$ cat src/rtl/tlc_pkg.sv
// Shared types and default timing for the timed traffic light controller.
//   tlc_state_t : 3-bit controller state; the encoding is visible on the
//                 debug phase output, so the values are fixed.
//   DEF_*       : default phase durations in clock cycles.
package tlc_pkg;

  typedef enum logic [2:0] {
    NS_GREEN  = 3'd0,
    NS_YELLOW = 3'd1,
    EW_GREEN  = 3'd2,
    EW_YELLOW = 3'd3,
    ALL_RED   = 3'd4,
    PED_WALK  = 3'd5,
    PED_FLASH = 3'd6
  } tlc_state_t;

  localparam int DEF_CNT_W     = 8;
  localparam int DEF_MIN_GREEN = 6;
  localparam int DEF_MAX_GREEN = 16;
  localparam int DEF_YELLOW    = 1;
  localparam int DEF_ALL_RED   = 1;
  localparam int DEF_WALK      = 2;
  localparam int DEF_FLASH     = 2;

endpackage

$ cat src/rtl/tlc_phase_timer.sv
// Phase timer: CNT_W-bit counter that clears synchronously and otherwise
// counts up, holding at all ones. done flags the last cycle of a phase of
// length dur, i.e. cnt == dur-1.
//   clk, rst : clock, synchronous active-high reset
//   clr      : restart the phase (cnt becomes 0 on the next edge)
//   dur      : duration of the current phase in cycles (>= 1)
//   cnt      : cycles spent in the current phase so far
//   done     : current cycle is the last one of the phase
module tlc_phase_timer #(
  parameter int CNT_W = 8
) (
  input  logic             clk,
  input  logic             rst,
  input  logic             clr,
  input  logic [CNT_W-1:0] dur,
  output logic [CNT_W-1:0] cnt,
  output logic             done
);

  // NOTE: clocked state uses non-blocking assignments so every register
  // samples the pre-edge values of its sources, independent of block order.
  always_ff @(posedge clk) begin
    if (rst) begin
      cnt <= '0;
    end else if (clr) begin
      cnt <= '0;
    end else if (cnt != '1) begin
      cnt <= cnt + 1'b1;
    end
  end

  assign done = (cnt == dur - 1'b1);

endmodule

$ cat src/rtl/tlc_timed_fsm.sv
// Two-approach traffic light controller with a latched pedestrian phase.
// NS is the rest road; EW green is capped at MAX_GREEN while EW is held.
// Every yellow is followed by an all-red clearance; a pending pedestrian
// request is served from that clearance.
//   clk, rst             : clock, synchronous active-high reset
//   ns_req, ew_req       : vehicle demand levels
//   ped_req              : pedestrian button (pulse or level)
//   g_/y_/r_ns, g_/y_/r_ew : lamp drives, exactly one lit per road
//   walk, dn_walk        : pedestrian signal drives
//   phase                : current state encoding (debug)
module tlc_timed_fsm
  import tlc_pkg::*;
#(
  parameter int CNT_W     = DEF_CNT_W,
  parameter int MIN_GREEN = DEF_MIN_GREEN,
  parameter int MAX_GREEN = DEF_MAX_GREEN,
  parameter int YELLOW    = DEF_YELLOW,
  parameter int ALL_RED_T = DEF_ALL_RED,
  parameter int WALK      = DEF_WALK,
  parameter int FLASH     = DEF_FLASH
) (
  input  logic       clk,
  input  logic       rst,
  input  logic       ns_req,
  input  logic       ew_req,
  input  logic       ped_req,
  output logic       g_ns,
  output logic       y_ns,
  output logic       r_ns,
  output logic       g_ew,
  output logic       y_ew,
  output logic       r_ew,
  output logic       walk,
  output logic       dn_walk,
  output logic [2:0] phase
);

  localparam int MAX_DUR = 2**CNT_W - 1;

  if (MIN_GREEN < 1 || MIN_GREEN > MAX_DUR || MAX_GREEN < 1 || MAX_GREEN > MAX_DUR ||
      YELLOW < 1 || YELLOW > MAX_DUR || ALL_RED_T < 1 || ALL_RED_T > MAX_DUR ||
      WALK < 1 || WALK > MAX_DUR || FLASH < 1 || FLASH > MAX_DUR) begin : g_bad_duration
    $error("tlc_timed_fsm: every duration must be in 1 .. 2**CNT_W-1");
  end
  if (MAX_GREEN < MIN_GREEN) begin : g_bad_max_green
    $error("tlc_timed_fsm: MAX_GREEN must be at least MIN_GREEN");
  end

  tlc_state_t       state_q, state_d;
  logic             pend_q, from_ns_q;
  logic [CNT_W-1:0] cnt, dur;
  logic             done, clr, ped, min_ok, cap, in_ped;

  tlc_phase_timer #(.CNT_W(CNT_W)) u_timer (
    .clk  (clk),
    .rst  (rst),
    .clr  (clr),
    .dur  (dur),
    .cnt  (cnt),
    .done (done)
  );

  assign ped    = ped_req | pend_q;
  assign min_ok = (cnt >= CNT_W'(MIN_GREEN - 1));
  assign cap    = (cnt == CNT_W'(MAX_GREEN - 1));
  assign in_ped = (state_q == PED_WALK) || (state_q == PED_FLASH);
  // Any state change restarts the phase timer.
  assign clr    = (state_d != state_q);

  // Greens use min_ok/cap rather than done, so their dur is don't-care.
  always_comb begin
    // NOTE: a default on every combinational output before the case keeps
    // unlisted paths from inferring latches.
    dur = CNT_W'(MIN_GREEN);
    case (state_q)
      NS_YELLOW, EW_YELLOW: dur = CNT_W'(YELLOW);
      ALL_RED:              dur = CNT_W'(ALL_RED_T);
      PED_WALK:             dur = CNT_W'(WALK);
      PED_FLASH:            dur = CNT_W'(FLASH);
      default:              dur = CNT_W'(MIN_GREEN);
    endcase
  end

  always_comb begin
    state_d = state_q;
    case (state_q)
      NS_GREEN:  if (min_ok && (ew_req || ped)) state_d = NS_YELLOW;
      // EW keeps green only while it alone has demand, and never past the cap.
      EW_GREEN:  if (min_ok && (!(ew_req && !ns_req && !ped) || cap)) state_d = EW_YELLOW;
      NS_YELLOW, EW_YELLOW: if (done) state_d = ALL_RED;
      ALL_RED: begin
        if (done) begin
          if (pend_q)         state_d = PED_WALK;
          else if (from_ns_q) state_d = EW_GREEN;
          else                state_d = NS_GREEN;
        end
      end
      PED_WALK:  if (done) state_d = PED_FLASH;
      PED_FLASH: if (done) state_d = (from_ns_q && ew_req) ? EW_GREEN : NS_GREEN;
      default:   state_d = NS_GREEN;
    endcase
  end

  always_ff @(posedge clk) begin
    if (rst) begin
      state_q   <= NS_GREEN;
      pend_q    <= 1'b0;
      from_ns_q <= 1'b0;
    end else begin
      state_q <= state_d;
      // Entry to the walk phase consumes the request, even if pressed again.
      if (state_d == PED_WALK && state_q != PED_WALK) pend_q <= 1'b0;
      else if (ped_req && !in_ped)                  pend_q <= 1'b1;
      if (state_q == NS_YELLOW && state_d == ALL_RED)      from_ns_q <= 1'b1;
      else if (state_q == EW_YELLOW && state_d == ALL_RED) from_ns_q <= 1'b0;
    end
  end

  // Moore decode from the state register; unused encodings show NS_GREEN.
  always_comb begin
    g_ns = 1'b0; y_ns = 1'b0; r_ns = 1'b1;
    g_ew = 1'b0; y_ew = 1'b0; r_ew = 1'b1;
    walk = 1'b0; dn_walk = 1'b1;
    case (state_q)
      NS_YELLOW: begin y_ns = 1'b1; r_ns = 1'b0; end
      EW_GREEN:  begin g_ew = 1'b1; r_ew = 1'b0; end
      EW_YELLOW: begin y_ew = 1'b1; r_ew = 1'b0; end
      ALL_RED:   ;
      PED_WALK:  begin walk = 1'b1; dn_walk = 1'b0; end
      // Flashing starts dark because cnt is 0 on entry.
      PED_FLASH: dn_walk = cnt[0];
      default:   begin g_ns = 1'b1; r_ns = 1'b0; end
    endcase
  end

  assign phase = (state_q == PED_FLASH || state_q == PED_WALK || state_q == ALL_RED ||
                  state_q == EW_YELLOW || state_q == EW_GREEN || state_q == NS_YELLOW)
                 ? state_q : NS_GREEN;

endmodule

$ cat config.mk
export PLATFORM = asap7
export DESIGN_NAME = tlc_timed_fsm
export DESIGN_NICKNAME = d
export VERILOG_FILES = /design/src/rtl/tlc_pkg.sv /design/src/rtl/tlc_phase_timer.sv /design/src/rtl/tlc_timed_fsm.sv
export SDC_FILE = /design/constraint.sdc
export NUM_CORES = 1
export LEC_CHECK = 0
export BUFFER_PORTS_ARGS = -buffer_cell BUFx2_ASAP7_75t_R
export CAP_MARGIN = 10
export CORE_MARGIN = 2.5
export CORE_UTILIZATION = 50
export CORNER = WC
export CTS_CLUSTER_SIZE = 12
export DETAILED_ROUTE_END_ITERATION = 7
export HOLD_SLACK_MARGIN = 15.0
export PLACE_DENSITY = 0.74
export SYNTH_ARGS = -nofsm -noshare
export SYNTH_HDL_FRONTEND = slang
export SYNTH_SLANG_ARGS = --single-unit
$ cat constraint.sdc
# times in ps, capacitances in fF
create_clock -name clk -period 480 [get_ports clk]
set_clock_uncertainty 15 [all_clocks]
set_input_delay 48 -clock clk [delete_from_list [all_inputs] [get_ports clk]]
set_output_delay 48 -clock clk [all_outputs]
set_load 3 [all_outputs]
After elaboration in Yosys (flattened, before gate mapping) --
Index checks and enable logic that the tools add are counted.
Word-level totals: output and inout port bits 11, register bits 13, logic and storage cells 73, input port bits 5
Operators by class: muxes and demuxes 22, reductions and logical operators 30, order comparisons 1, bitwise gates (word level) 1, $add $sub $neg 2, equality and inequality tests 13
Operators by type and width (number):
- 3-bit two-way mux | 8
- 3-bit one-hot mux with 6 select lines | 1
- 3-bit == test (second input constant) | 5
- 2-bit OR reduction | 5
- 1-bit logical AND | 9
- 1-bit two-way mux | 9
- 8-bit by 1-bit adder with 8-bit output (second input constant) | 1
- 8-bit by 4-bit == test with 1-bit output (second input constant) | 1
- 8-bit == test | 1
- 8-bit by 3-bit >= comparator with 1-bit output (second input constant) | 1
- 8-bit != test (second input constant) | 1
- 1-bit logical OR | 7
- 3-bit by 2-bit == test with 1-bit output (second input constant) | 2
- 3-bit one-hot mux with 2 select lines | 1
- 6-bit OR reduction | 1
- 5-bit OR reduction | 1
- 1-bit zero test | 4
- 2-bit two-way mux | 2
- 3-bit by 1-bit subtractor with 4-bit output (second input constant) | 1
- 3-bit by 1-bit == test with 1-bit output (second input constant) | 1
- 3-bit zero test | 1
- 3-bit != test | 1
- 3-bit != test (second input constant) | 1
- 3-bit OR reduction | 1
- other kinds (3) | 3

Depth between registers and ports, before layout --
Gate-level depths: netlist of run 1.
depth in word-level cells 12, gate-level depth with buffers 10, depth with buffers taken out 6

Modules after synthesis --
A second synthesis of run 1 with hierarchy kept.
Second synthesis, totals: cells, all modules 147, area total of the unflattened synthesis 16.592 um^2
Modules (own cells, without submodules):
- tlc_phase_timer | instances 1, cells each 74, area each 9.142 um^2, seq. area each 2.333 um^2
- tlc_timed_fsm | instances 1, cells each 73, area each 7.450 um^2, seq. area each 1.458 um^2

Least setup slack after synthesis of run 1 --
Ideal clock, no wire load.
path type reg2reg, from register state_q[1], to register u_timer.cnt[3], required time 457.1 ps, cell stages (with the launch flop) 10, path slack -37.2 ps, setup time 7.9 ps, arrival 494.3 ps, path buffers 3, path through DFFHQNx1 -> INVx2 -> OR4x1 -> OA211x2 -> BUFx6f -> OR4x1 -> OA211x2 -> BUFx6f -> OA211x2 -> BUFx6f
On the way: longest elaborated chain between the ends 9
Ends and longest elaborated chain:
- start, declared | RTL line tlc_timed_fsm.sv:49 | tlc_state_t state_q, state_d;
- start signal, assigned | RTL line tlc_timed_fsm.sv:110 | state_q <= state_d;
- 3-bit by 1-bit == test with 1-bit output (tied with other cells) | RTL line tlc_timed_fsm.sv:75, tlc_timed_fsm.sv:86
- 3-bit OR reduction (no line) / 2-bit OR reduction (equally long branches)
- 3-bit one-hot mux with 2 select lines | RTL line tlc_timed_fsm.sv:75 | case (state_q)
- 3-bit by 1-bit subtractor with 4-bit output | RTL line tlc_phase_timer.sv:32 | assign done = (cnt == dur - 1'b1);
- 8-bit == test | RTL line tlc_phase_timer.sv:32
- 3-bit two-way mux, on equally long branches
- 3-bit one-hot mux with 6 select lines | RTL line tlc_timed_fsm.sv:86 | case (state_q)
- 3-bit != test (*) | RTL line tlc_timed_fsm.sv:68 | assign clr = (state_d != state_q);
- 2-bit OR reduction (no line) (*)
- end signal, assigned | RTL line tlc_phase_timer.sv:28 | cnt <= cnt + 1'b1;
- end, declared | RTL line tlc_phase_timer.sv:16 | output logic [CNT_W-1:0] cnt,
Mark *: on every way between the ends. The rest lies on a longest branch, timed or not. A chain may end at the register's enable or synchronous reset.

Final worst setup path of run 1 --
from register state_q[0], to register u_timer.cnt[6]
Same word-level chain as after synthesis.

==> results.sh, run 1 <==
export IMPL_status="complete, but fails checks"
export IMPL_violations="setup timing"
export IMPL_setup_tns_ps=-4.57
export IMPL_grt_overflow=0
export IMPL_power_density_mw_per_mm2=3900
export IMPL_cts_sinks=13
export IMPL_worst_path_stages=7
export IMPL_peakVddDrop_v=0.00217
export IMPL_crit_slowest_cell="DFFHQNx1"
export IMPL_crit_start="state_q[0]$_SDFF_PP0_"
export IMPL_path_class="reg -> reg"
export IMPL_min_path_cells=4
export IMPL_ys_seq_area_share_pct=24.4
export IMPL_critical_path_buf_inv_count=2
export IMPL_max_freq_mhz=2070
export IMPL_cp_top_family="compound AO/OA/AOI/OAI gates"
export IMPL_synth_most_common_cell="DFFHQNx1"
export IMPL_antenna_left=0
export IMPL_fillers=150
export IMPL_rsz0062_at_grt="yes"
export IMPL_hold_viol_final=0
export IMPL_place_hpwl_um=280
export IMPL_holdCritStartpoint="rst"
export IMPL_drtIter0Drc=18
export IMPL_via_per_inst=6.41
export IMPL_nets=171
export IMPL_ys_flop_type="DFFHQNx1"
export IMPL_fp_row_count=19
export IMPL_num_vias=1302
export IMPL_grt_pass1_vias=1180
export IMPL_die_h_um=10.6
export IMPL_yosys_top_cells_area="DFFHQNx1, BUFx6f, OA21x2"
export IMPL_area_delta_synth_final_pct=20.5
export IMPL_synth_top_cells_by_count="DFFHQNx1, AND3x1, NOR2x1, OA21x2, INVx1"
export IMPL_cp_cell_sequence="BUFx2, OR3x1, OA211x2, OR4x1, OA211x2, BUFx6f, AND4x2"
export IMPL_crit_required_ps=523
export IMPL_setup_slack_ps=-2.38
export IMPL_core_sq_um=28.3
export IMPL_async_reset_ff_share_pct=0
export IMPL_die_area_sq_um=112
export IMPL_start_util_pct=54.9
export IMPL_r2r_start="state_q[0]$_SDFF_PP0_"
export IMPL_syn_nets=136
export IMPL_synthesis_area_sq_um=15.5
export IMPL_die_width_um=10.6
export IMPL_gp_congestion=0.482
export IMPL_yosys_area_top_type_share_pct=24.4
export IMPL_wl_um=329
export IMPL_relSlewSlack_pct=66.5
export IMPL_syn_avg_cell_area_sq_um=0.118
export IMPL_setup_viol=2
export IMPL_dr_pass1_iters=2
export IMPL_insertedDiodeCount=0
export IMPL_numPortBuffers=15
export IMPL_max_cap_violations=0
export IMPL_io_pins=16
export IMPL_yosysTopAreaCell="DFFHQNx1"
export IMPL_finalMaxSlewViolations=0
export IMPL_insertion_delay_ps=60
export IMPL_drc_errors=0
export IMPL_rr_worst_depth=7
export IMPL_grt_pass1_wl_um=528
export IMPL_pre_cts_ws_ps=-2.60
export IMPL_cts_tree="built"
export IMPL_htreeDepth=1
export IMPL_yosysUniqueCellTypes=31
export IMPL_grt_usage_pct=3.59
export IMPL_p_leak_nw=267
export IMPL_critPathArrivalTime_ps=526
export IMPL_hp_class="in -> reg"
export IMPL_cts_inserted_buffers=3
export IMPL_path_max_fanout=6
export IMPL_ys_seq_elements=13
export IMPL_fin_hold_ws_ps=28.9
export IMPL_clock_path_buffers=2
export IMPL_cts_root_buf="BUFx2"
export IMPL_cpMostUsedCell="OA211x2"
export IMPL_routedWlPerCell_um=1.62
export IMPL_grt_max_degree=8
export IMPL_yosysWarnings=1
export IMPL_period_needed_ps=482
export IMPL_cp_end_kind="flop"
export IMPL_tightest_slew_ps=107
export IMPL_period_share_pct=100
export IMPL_start_kind="flop"
export IMPL_clk_pin_slew_ps=36
export IMPL_layout_drive_gt1_share_pct=50.3
export IMPL_synth_cells=131
export IMPL_max_stage_delay_ps=113
-- path summary, 6_finish.rpt --
| kind | end | slack (ps) |
|---|---|---|
| hold reg to reg | pend_q$_SDFFE_PP0P_ | 109 |
| setup / recovery | u_timer.cnt[6]$_SDFFE_PP0P_ | -2 |
| setup reg to reg | u_timer.cnt[6]$_SDFFE_PP0P_ | -2 |
| hold / removal | state_q[0]$_SDFF_PP0_ | 29 |
-- cell usage in the layout (no fill, tap or decap), types with 2 or more instances in the layout --
cell,n
AND4x1,4
AND3x1,11
AO21x1,6
AND2x2,4
BUFx3,2
NOR2x1,10
BUFx6f,2
OA31x2,2
INVx2,2
AND4x2,2
AOI21x1,6
OR3x1,7
INVx1,9
XNOR2x2,2
OA21x2,10
DFFHQNx1,13
BUFx2,45
OA211x2,7
OR4x1,2
NAND2x1,8
OAI21x1,2
-- flip-flops by register name (all words and copies together) (netlist names) --
signal and cells:
u_timer.cnt 8, from_ns_q 1, state_q 3, pend_q 1
-- power by group --
| group | internal, mW | switching [mW] | leakage [nW] |
|---|---|---|---|
| Combinational | 0.0139 | 0.0143 | 229 |
| Sequential | 0.0275 | 0.00262 | 34.0 |
| Clock | 0.00657 | 0.00769 | 3.77 |
-- cell type report --
cell class / instances / area (sq um) / area share, %
Clock buffer: 4 / 0.292 / 1.56
Timing Repair Buffer: 45 / 3.46 / 18.5
Multi-Input combinational cell: 91 / 9.46 / 50.6
Sequential cell: 13 / 3.79 / 20.3
Tap cell: 38 / 1.11 / 5.93
Inverter: 12 / 0.583 / 3.12
-- kinds of logic (layout without fill, tap and decap cells) --
| kind of cell | count (synthesis) | in the layout | synth area share (%) |
|---|---|---|---|
| simple gates | 52 | 52 | 31.2 |
| compound gates | 36 | 36 | 26.9 |
| buf+inv | 27 | 61 | 14.6 |
| flops | 13 | 13 | 24.4 |
| xor+xnor | 2 | 2 | 2.07 |
| fa+ha+maj | 1 | 1 | 0.846 |
-- metal layers --
metal	routed length, um	up-vias	track usage [%]
M1	-	522	-
M2	125	683	7.82
M3	157	81	7.10
M4	38	16	1.73
M5	7	0	0.693
M6	0	0	0
M7	0	-	0
-- through the flow --
step | cells | power, mW | utilization (%) | instance area (sq um)
global placement | 197 | 0.0587 | 64.5 | 18.2
detailed placement | 197 | 0.0591 | 64.5 | 18.2
finish | 203 | 0.0728 | 66.2 | 18.7
CTS | 203 | 0.0728 | 66.0 | 18.7
floorplan | 131 | 0.0548 | - | 15.5
global route | 203 | 0.0752 | 66.2 | 18.7
-- tightest hold or removal path: cells and delay by family --
family,cells,cell delay (ps)
buffers and inverters,3,68
AO/OA/AOI/OAI,1,12
-- what timing repair did --
item / 4_1_cts / 5_1_grt
setup endpoints to repair: 0 / 9
endpoints found under the hold margin: 1 / 0
resized for setup: 0 / 2
setup buffers: 0 / 0
hold buffers: 2 / 0
Power figures use the tool's default switching activity.
==> run 2, diff against run 1 <==
--- a/config.mk
+++ b/config.mk
@@ -14,6 +14,9 @@
 export DETAILED_ROUTE_END_ITERATION = 7
 export HOLD_SLACK_MARGIN = 15.0
 export PLACE_DENSITY = 0.74
+export SETUP_SLACK_MARGIN = 10.0
 export SYNTH_ARGS = -nofsm -noshare
 export SYNTH_HDL_FRONTEND = slang
+export SYNTH_HIERARCHICAL = 1
+export SYNTH_MINIMUM_KEEP_SIZE = 0
 export SYNTH_SLANG_ARGS = --single-unit
==> results.sh, run 2 <==
export IMPL_via_per_inst=5.95
export IMPL_peakVddDrop_v=0.00141
export IMPL_critPathArrivalTime_ps=700
export IMPL_ys_seq_area_share_pct=22.8
export IMPL_synth_compound_area_share_pct=21.9
export IMPL_cp_top_family="simple AND/OR/NAND/NOR gates"
export IMPL_max_cap_violations=0
export IMPL_antenna_left=0
export IMPL_r2r_setup_slack_ps=-194
export IMPL_htreeDepth=1
export IMPL_synth_xor_area_share_pct=9.75
export IMPL_path_max_fanout=7
export IMPL_place_area_sq_um=20.6
export IMPL_largest_reg_flops=8
export IMPL_min_path_cells=3
export IMPL_gp_congestion=0.490
export IMPL_max_freq_mhz=1480
export IMPL_drc_errors=0
export IMPL_die_area_sq_um=116
export IMPL_num_vias=1422
export IMPL_setup_viol=13
export IMPL_numPortBuffers=15
export IMPL_die_h_um=10.8
export IMPL_layout_common_cells="BUFx2, INVx1, DFFHQNx1, TIELOx1"
export IMPL_path_class="reg -> reg"
export IMPL_yosys_area_top_type_share_pct=22.8
export IMPL_p_total_mw=0.0569
export IMPL_pre_cts_ws_ps=-192
export IMPL_utilization_pct=70.1
export IMPL_synth_most_common_cell="INVx1"
export IMPL_rr_worst_depth=13
export IMPL_clk_pin_slew_ps=40
export IMPL_status="complete, but fails checks"
export IMPL_wl_um=341
export IMPL_layout_drive_gt1_share_pct=51.3
export IMPL_r2r_end="u_timer/cnt[6]$_SDFFE_PP0P_"
export IMPL_power_density_mw_per_mm2=2650
export IMPL_critical_path_buf_inv_count=2
export IMPL_rsz0062_at_grt="yes"
export IMPL_start_kind="flop"
export IMPL_routedWlPerCell_um=1.43
export IMPL_relSlewSlack_pct=77.0
export IMPL_final_area_sq_um=21.5
export IMPL_yosysTopAreaCell="DFFHQNx1"
export IMPL_cts_root_buf="BUFx2"
export IMPL_async_reset_ff_share_pct=0
export IMPL_synth_top_cells_by_count="INVx1, DFFHQNx1, AND3x1, OR3x1"
export IMPL_max_stage_delay_ps=104
export IMPL_p_leak_nw=319
export IMPL_synth_comb_area_leader="simple AND/OR/NAND/NOR gates"
export IMPL_ys_seq_elements=13
export IMPL_crit_required_ps=507
export IMPL_hold_path_endpoint="u_timer/cnt[3]$_SDFFE_PP0P_"
export IMPL_yosysUniqueCellTypes=34
export IMPL_reg_top3="u_timer/cnt: 8 flops, state_q: 3 flops"
export IMPL_synthSimpleGateAreaFrac_pct=31.0
export IMPL_grt_overflow=0
export IMPL_synthesis_area_sq_um=16.6
export IMPL_insertion_delay_ps=62
export IMPL_synthAdderAreaFrac_pct=1.58
export IMPL_tightest_slew_ps=73.6
export IMPL_nets=205
export IMPL_core_sq_um=30.6
export IMPL_synth_cells=147
export IMPL_cts_tree="built"
export IMPL_grt_pass1_wl_um=544
export IMPL_fillers=182
export IMPL_cp_cell_sequence="INVx2, AND2x4, AOI21x1, INVx2, OR5x1, OR3x1, AND3x1, OA21x2, OA211x2, OR2x2, AO221x2, NOR2x2, OA211x2"
export IMPL_yosysWarnings=33
export IMPL_grt_max_degree=13
export IMPL_start_util_pct=54.2
export IMPL_layout_commonest_cell="BUFx2"
export IMPL_ys_flop_type="DFFHQNx1"
export IMPL_top_register="u_timer/cnt"
export IMPL_clock_path_buffers=2
export IMPL_place_hpwl_um=282
export IMPL_hold_viol_final=0
export IMPL_dr_pass1_iters=4
export IMPL_insertedDiodeCount=0
export IMPL_io_pins=16
export IMPL_crit_slowest_cell="DFFHQNx1"
export IMPL_grt_usage_pct=3.60
export IMPL_period_needed_ps=674
export IMPL_area_delta_synth_final_pct=29.4
export IMPL_yosys_top_cells_area="DFFHQNx1, OA21x2, AND3x1"
export IMPL_r2r_start="state_q[2]$_SDFF_PP0_"
export IMPL_period_share_pct=140
export IMPL_hp_class="in -> reg"
export IMPL_finalMaxSlewViolations=0
export IMPL_cp_end_kind="flop"
export IMPL_die_width_um=10.8
export IMPL_cts_sinks=13
export IMPL_holdCritStartpoint="rst"
export IMPL_syn_avg_cell_area_sq_um=0.113
export IMPL_cts_inserted_buffers=3
export IMPL_fp_row_count=20
export IMPL_violations="setup timing"
export IMPL_drtIter0Drc=14
export IMPL_setup_slack_ps=-194
export IMPL_grt_pass1_vias=1311
## run 2: metal layers
layer / wire [um] / global-route usage (%) / share of wire [%]
M6: 0 / 0 / 0
M4: 27 / 1.24 / 7.9
M3: 175 / 7.91 / 51
M7: 0 / 0 / 0
M5: 7 / 0.753 / 2.1
M2: 130 / 7.36 / 38
## run 2: worst min-delay path: stages
cell,delay [ps]
BUFx2,25
NOR2x2,21
AND3x1,27
## run 2: how the worst max path moves through the flow
stage                               start                     endpoint  slack, ps  cells past startpoint
floorplan           state_q[1]$_SDFF_PP0_  u_timer/cnt[5]$_SDFFE_PP0P_       -269                     15
global placement    state_q[2]$_SDFF_PP0_  u_timer/cnt[5]$_SDFFE_PP0P_       -185                     13
detailed placement  state_q[2]$_SDFF_PP0_  u_timer/cnt[5]$_SDFFE_PP0P_       -192                     13
CTS                 state_q[2]$_SDFF_PP0_  u_timer/cnt[2]$_SDFFE_PP0P_       -194                     13
global route        state_q[2]$_SDFF_PP0_  u_timer/cnt[2]$_SDFFE_PP0P_       -211                     13
finish              state_q[2]$_SDFF_PP0_  u_timer/cnt[6]$_SDFFE_PP0P_       -194                     13
## run 2: area by class of cell
cell class	instances	area, sq um	share of cell area, %
sequential	13	3.79	17.7
tap	40	1.17	5.43
inverter	21	0.991	4.62
multi-input combinational	99	10.9	50.7
clock buffer	4	0.292	1.36
tie	11	0.481	2.24
timing repair buffer	51	3.85	17.9
## run 2: logic make-up (layout without fill, tap and decap cells)
| family | Yosys count | count (layout) |
|---|---|---|
| buf+inv | 34 | 76 |
| other cells | 1 | 11 |
| flops | 13 | 13 |
| simple gates | 54 | 54 |
| xor+xnor | 10 | 10 |
| compound gates | 33 | 33 |
| fa+ha+maj | 2 | 2 |
## run 2: per-stage QoR
stage	TNS (ps)	hold slack, ps	cells
2_1_floorplan	-2927	26.0	157
3_3_place_gp	-2144	60.5	229
5_1_grt	-2551	20.9	239
6_report	-2335	22.3	239
4_1_cts	-2333	20.5	238
3_5_place_dp	-2231	61.0	229
## run 2: timing repair
item	in CTS	in global routing
hold endpoints to repair	1	0
setup buffers	3	1
setup endpoints to repair	13	13
pin swaps	3	0
hold buffers	2	0
gates resized for setup	3	0
## run 2: where the power goes
part | switching [mW] | internal (mW) | leakage [nW]
sequential | 0.000634 | 0.0263 | 33.9
combinational | 0.00696 | 0.00781 | 281
clock | 0.00827 | 0.00657 | 3.77
==> run 3, diff against run 2 <==
==> constraint.sdc (replaced) <==
# times in ps, capacitances in fF
create_clock -name clk -period 610 [get_ports clk]
set_clock_uncertainty 15 [all_clocks]
set_input_delay 61 -clock clk [delete_from_list [all_inputs] [get_ports clk]]
set_output_delay 61 -clock clk [all_outputs]
set_load 3 [all_outputs]
==> results.sh, run 3 (synthesis results as in run 2) <==
export IMPL_critPathArrivalTime_ps=699
export IMPL_finalMaxSlewViolations=0
export IMPL_grt_max_degree=13
export IMPL_top_register="u_timer/cnt"
export IMPL_m2_length_um=121
export IMPL_rsz0062_at_grt="yes"
export IMPL_power_density_mw_per_mm2=2130
export IMPL_path_class="reg -> reg"
export IMPL_cts_sinks=13
export IMPL_setup_tns_ps=-584
export IMPL_drc_errors=0
export IMPL_dr_wl_m3_um=179
export IMPL_wl_um=341
export IMPL_area_delta_synth_final_pct=24.7
export IMPL_path_max_fanout=7
export IMPL_grt_pass1_vias=1309
export IMPL_cp_top_family="simple AND/OR/NAND/NOR gates"
export IMPL_hp_class="in -> reg"
export IMPL_max_stage_delay_ps=102
export IMPL_insertedDiodeCount=0
export IMPL_die_area_sq_um=116
export IMPL_violations="setup timing"
export IMPL_gp_congestion=0.483
export IMPL_cts_tree="built"
export IMPL_dr_pass1_iters=2
export IMPL_die_width_um=10.8
export IMPL_cpMostUsedCell="OA211x2"
export IMPL_start_kind="flop"
export IMPL_grt_overflow=0
export IMPL_setup_viol=13
export IMPL_critPathCapture="u_timer/cnt[5]$_SDFFE_PP0P_"
export IMPL_peakVddDrop_v=0.00136
export IMPL_route_m4_wl_um=29
export IMPL_r2r_setup_slack_ps=-61
export IMPL_num_vias=1373
export IMPL_layout_commonest_cell="BUFx2"
export IMPL_tightest_slew_ps=95.8
export IMPL_place_area_sq_um=20.0
export IMPL_cp_cell_sequence="INVx2, AND2x4, AOI21x1, BUFx6f, OR5x1, OR3x1, AND3x1, OA21x2, OA211x2, OR2x2, AO221x2, NOR2x2, OA211x2"
export IMPL_crit_slowest_cell="DFFHQNx1"
export IMPL_routedWlPerCell_um=1.50
export IMPL_core_sq_um=30.6
export IMPL_numPortBuffers=15
export IMPL_r2r_start="state_q[2]$_SDFF_PP0_"
export IMPL_crit_required_ps=638
export IMPL_relSlewSlack_pct=70.1
export IMPL_worst_path_stages=13
export IMPL_grt_pass1_wl_um=564
export IMPL_start_util_pct=54.2
export IMPL_layout_drive_gt1_share_pct=48.4
export IMPL_cts_inserted_buffers=3
export IMPL_max_freq_mhz=1490
export IMPL_p_leak_nw=303
export IMPL_pre_cts_ws_ps=-60.7
export IMPL_r2r_end="u_timer/cnt[5]$_SDFFE_PP0P_"
export IMPL_insertion_delay_ps=63
export IMPL_cp_end_kind="flop"
export IMPL_nets=194
export IMPL_hold_viol_final=0
export IMPL_antenna_left=0
export IMPL_max_cap_violations=0
export IMPL_crit_start="state_q[2]$_SDFF_PP0_"
export IMPL_setup_slack_ps=-61.0
export IMPL_largest_reg_flops=8
export IMPL_critical_path_buf_inv_count=2
export IMPL_htreeDepth=1
export IMPL_drtIter0Drc=42
export IMPL_via_per_inst=6.02
export IMPL_cts_root_buf="BUFx2"
export IMPL_status="complete, but fails checks"
export IMPL_layout_common_cells="BUFx2, INVx1, DFFHQNx1, TIELOx1"
export IMPL_reg_top3="u_timer/cnt: 8 flops, state_q: 3 flops"
export IMPL_period_share_pct=110
export IMPL_io_pins=16
export IMPL_die_h_um=10.8
export IMPL_fin_hold_ws_ps=22.7
export IMPL_clk_pin_slew_ps=39
export IMPL_rr_worst_depth=13
export IMPL_clock_path_buffers=2
export IMPL_p_total_mw=0.0441
export IMPL_final_area_sq_um=20.7
export IMPL_fp_row_count=20
export IMPL_grt_usage_pct=3.75
export IMPL_period_needed_ps=671
export IMPL_place_hpwl_um=276
-- run 3: changes by cell type in the layout (fill, tap and decap cells not counted), sizes merged --
cell	delta
BUF	-11
-- run 3: cell type report --
| type | instances | area, sq um |
|---|---|---|
| repair buffers | 40 | 3.08 |
| inverters | 21 | 0.991 |
| well taps | 40 | 1.17 |
| multi-input cells | 99 | 10.9 |
| tie cells | 11 | 0.481 |
| fillers | 181 | 9.93 |
| clock buffers | 4 | 0.292 |
| flip-flops and latches | 13 | 3.79 |
-- run 3: worst min path at each step --
stage	cells past startpoint	start	to
final	3	rst	u_timer/cnt[7]$_SDFFE_PP0P_
after global routing	3	rst	u_timer/cnt[7]$_SDFFE_PP0P_
after CTS	3	rst	u_timer/cnt[7]$_SDFFE_PP0P_
after detailed placement	2	rst	u_timer/cnt[7]$_SDFFE_PP0P_
after global placement	2	rst	u_timer/cnt[7]$_SDFFE_PP0P_
after floorplan	1	rst	u_timer/cnt[7]$_SDFFE_PP0P_
-- run 3: where the power goes --
group	total (mW)	internal [mW]	leakage [nW]	switching, mW
Sequential	0.0212	0.0207	33.9	0.000505
Combinational	0.0111	0.00552	266	0.00528
Clock	0.0118	0.00517	3.77	0.00660
Total	0.0441	0.0314	303	0.0124
-- run 3: worst register-to-register path, stage by stage (launching register included) --
cell and delay [ps]:
DFFHQNx1 102, INVx2 26, AND2x4 32, AOI21x1 21, BUFx6f 33, OR5x1 75, OR3x1 55, AND3x1 29
OA21x2 35, OA211x2 53, OR2x2 38, AO221x2 59, NOR2x2 31, OA211x2 46
-- run 3: metrics by stage --
step           util [%]  cells
6_report           67.6    228
3_3_place_gp       65.2    219
4_1_cts            67.3    227
2_1_floorplan         -    157
3_5_place_dp       65.2    219
5_1_grt            67.6    228
-- run 3: routing by layer --
layer	vias up	GRT usage (%)	share of wire (%)
M5	0	1.22	2.9
M6	0	0	0
M4	14	1.56	8.5
M2	728	7.48	35
M7	-	0	0
M3	63	7.86	52
M1	568	-	-
-- run 3: timing repair --
| item | 4_1_cts | 5_1_grt |
|---|---|---|
| resized for setup | 2 | 0 |
| hold endpoints to repair | 1 | 0 |
| hold buffers | 1 | 0 |
| pin swaps | 2 | 0 |
| setup buffers | 3 | 1 |
| setup endpoints to repair | 12 | 13 |
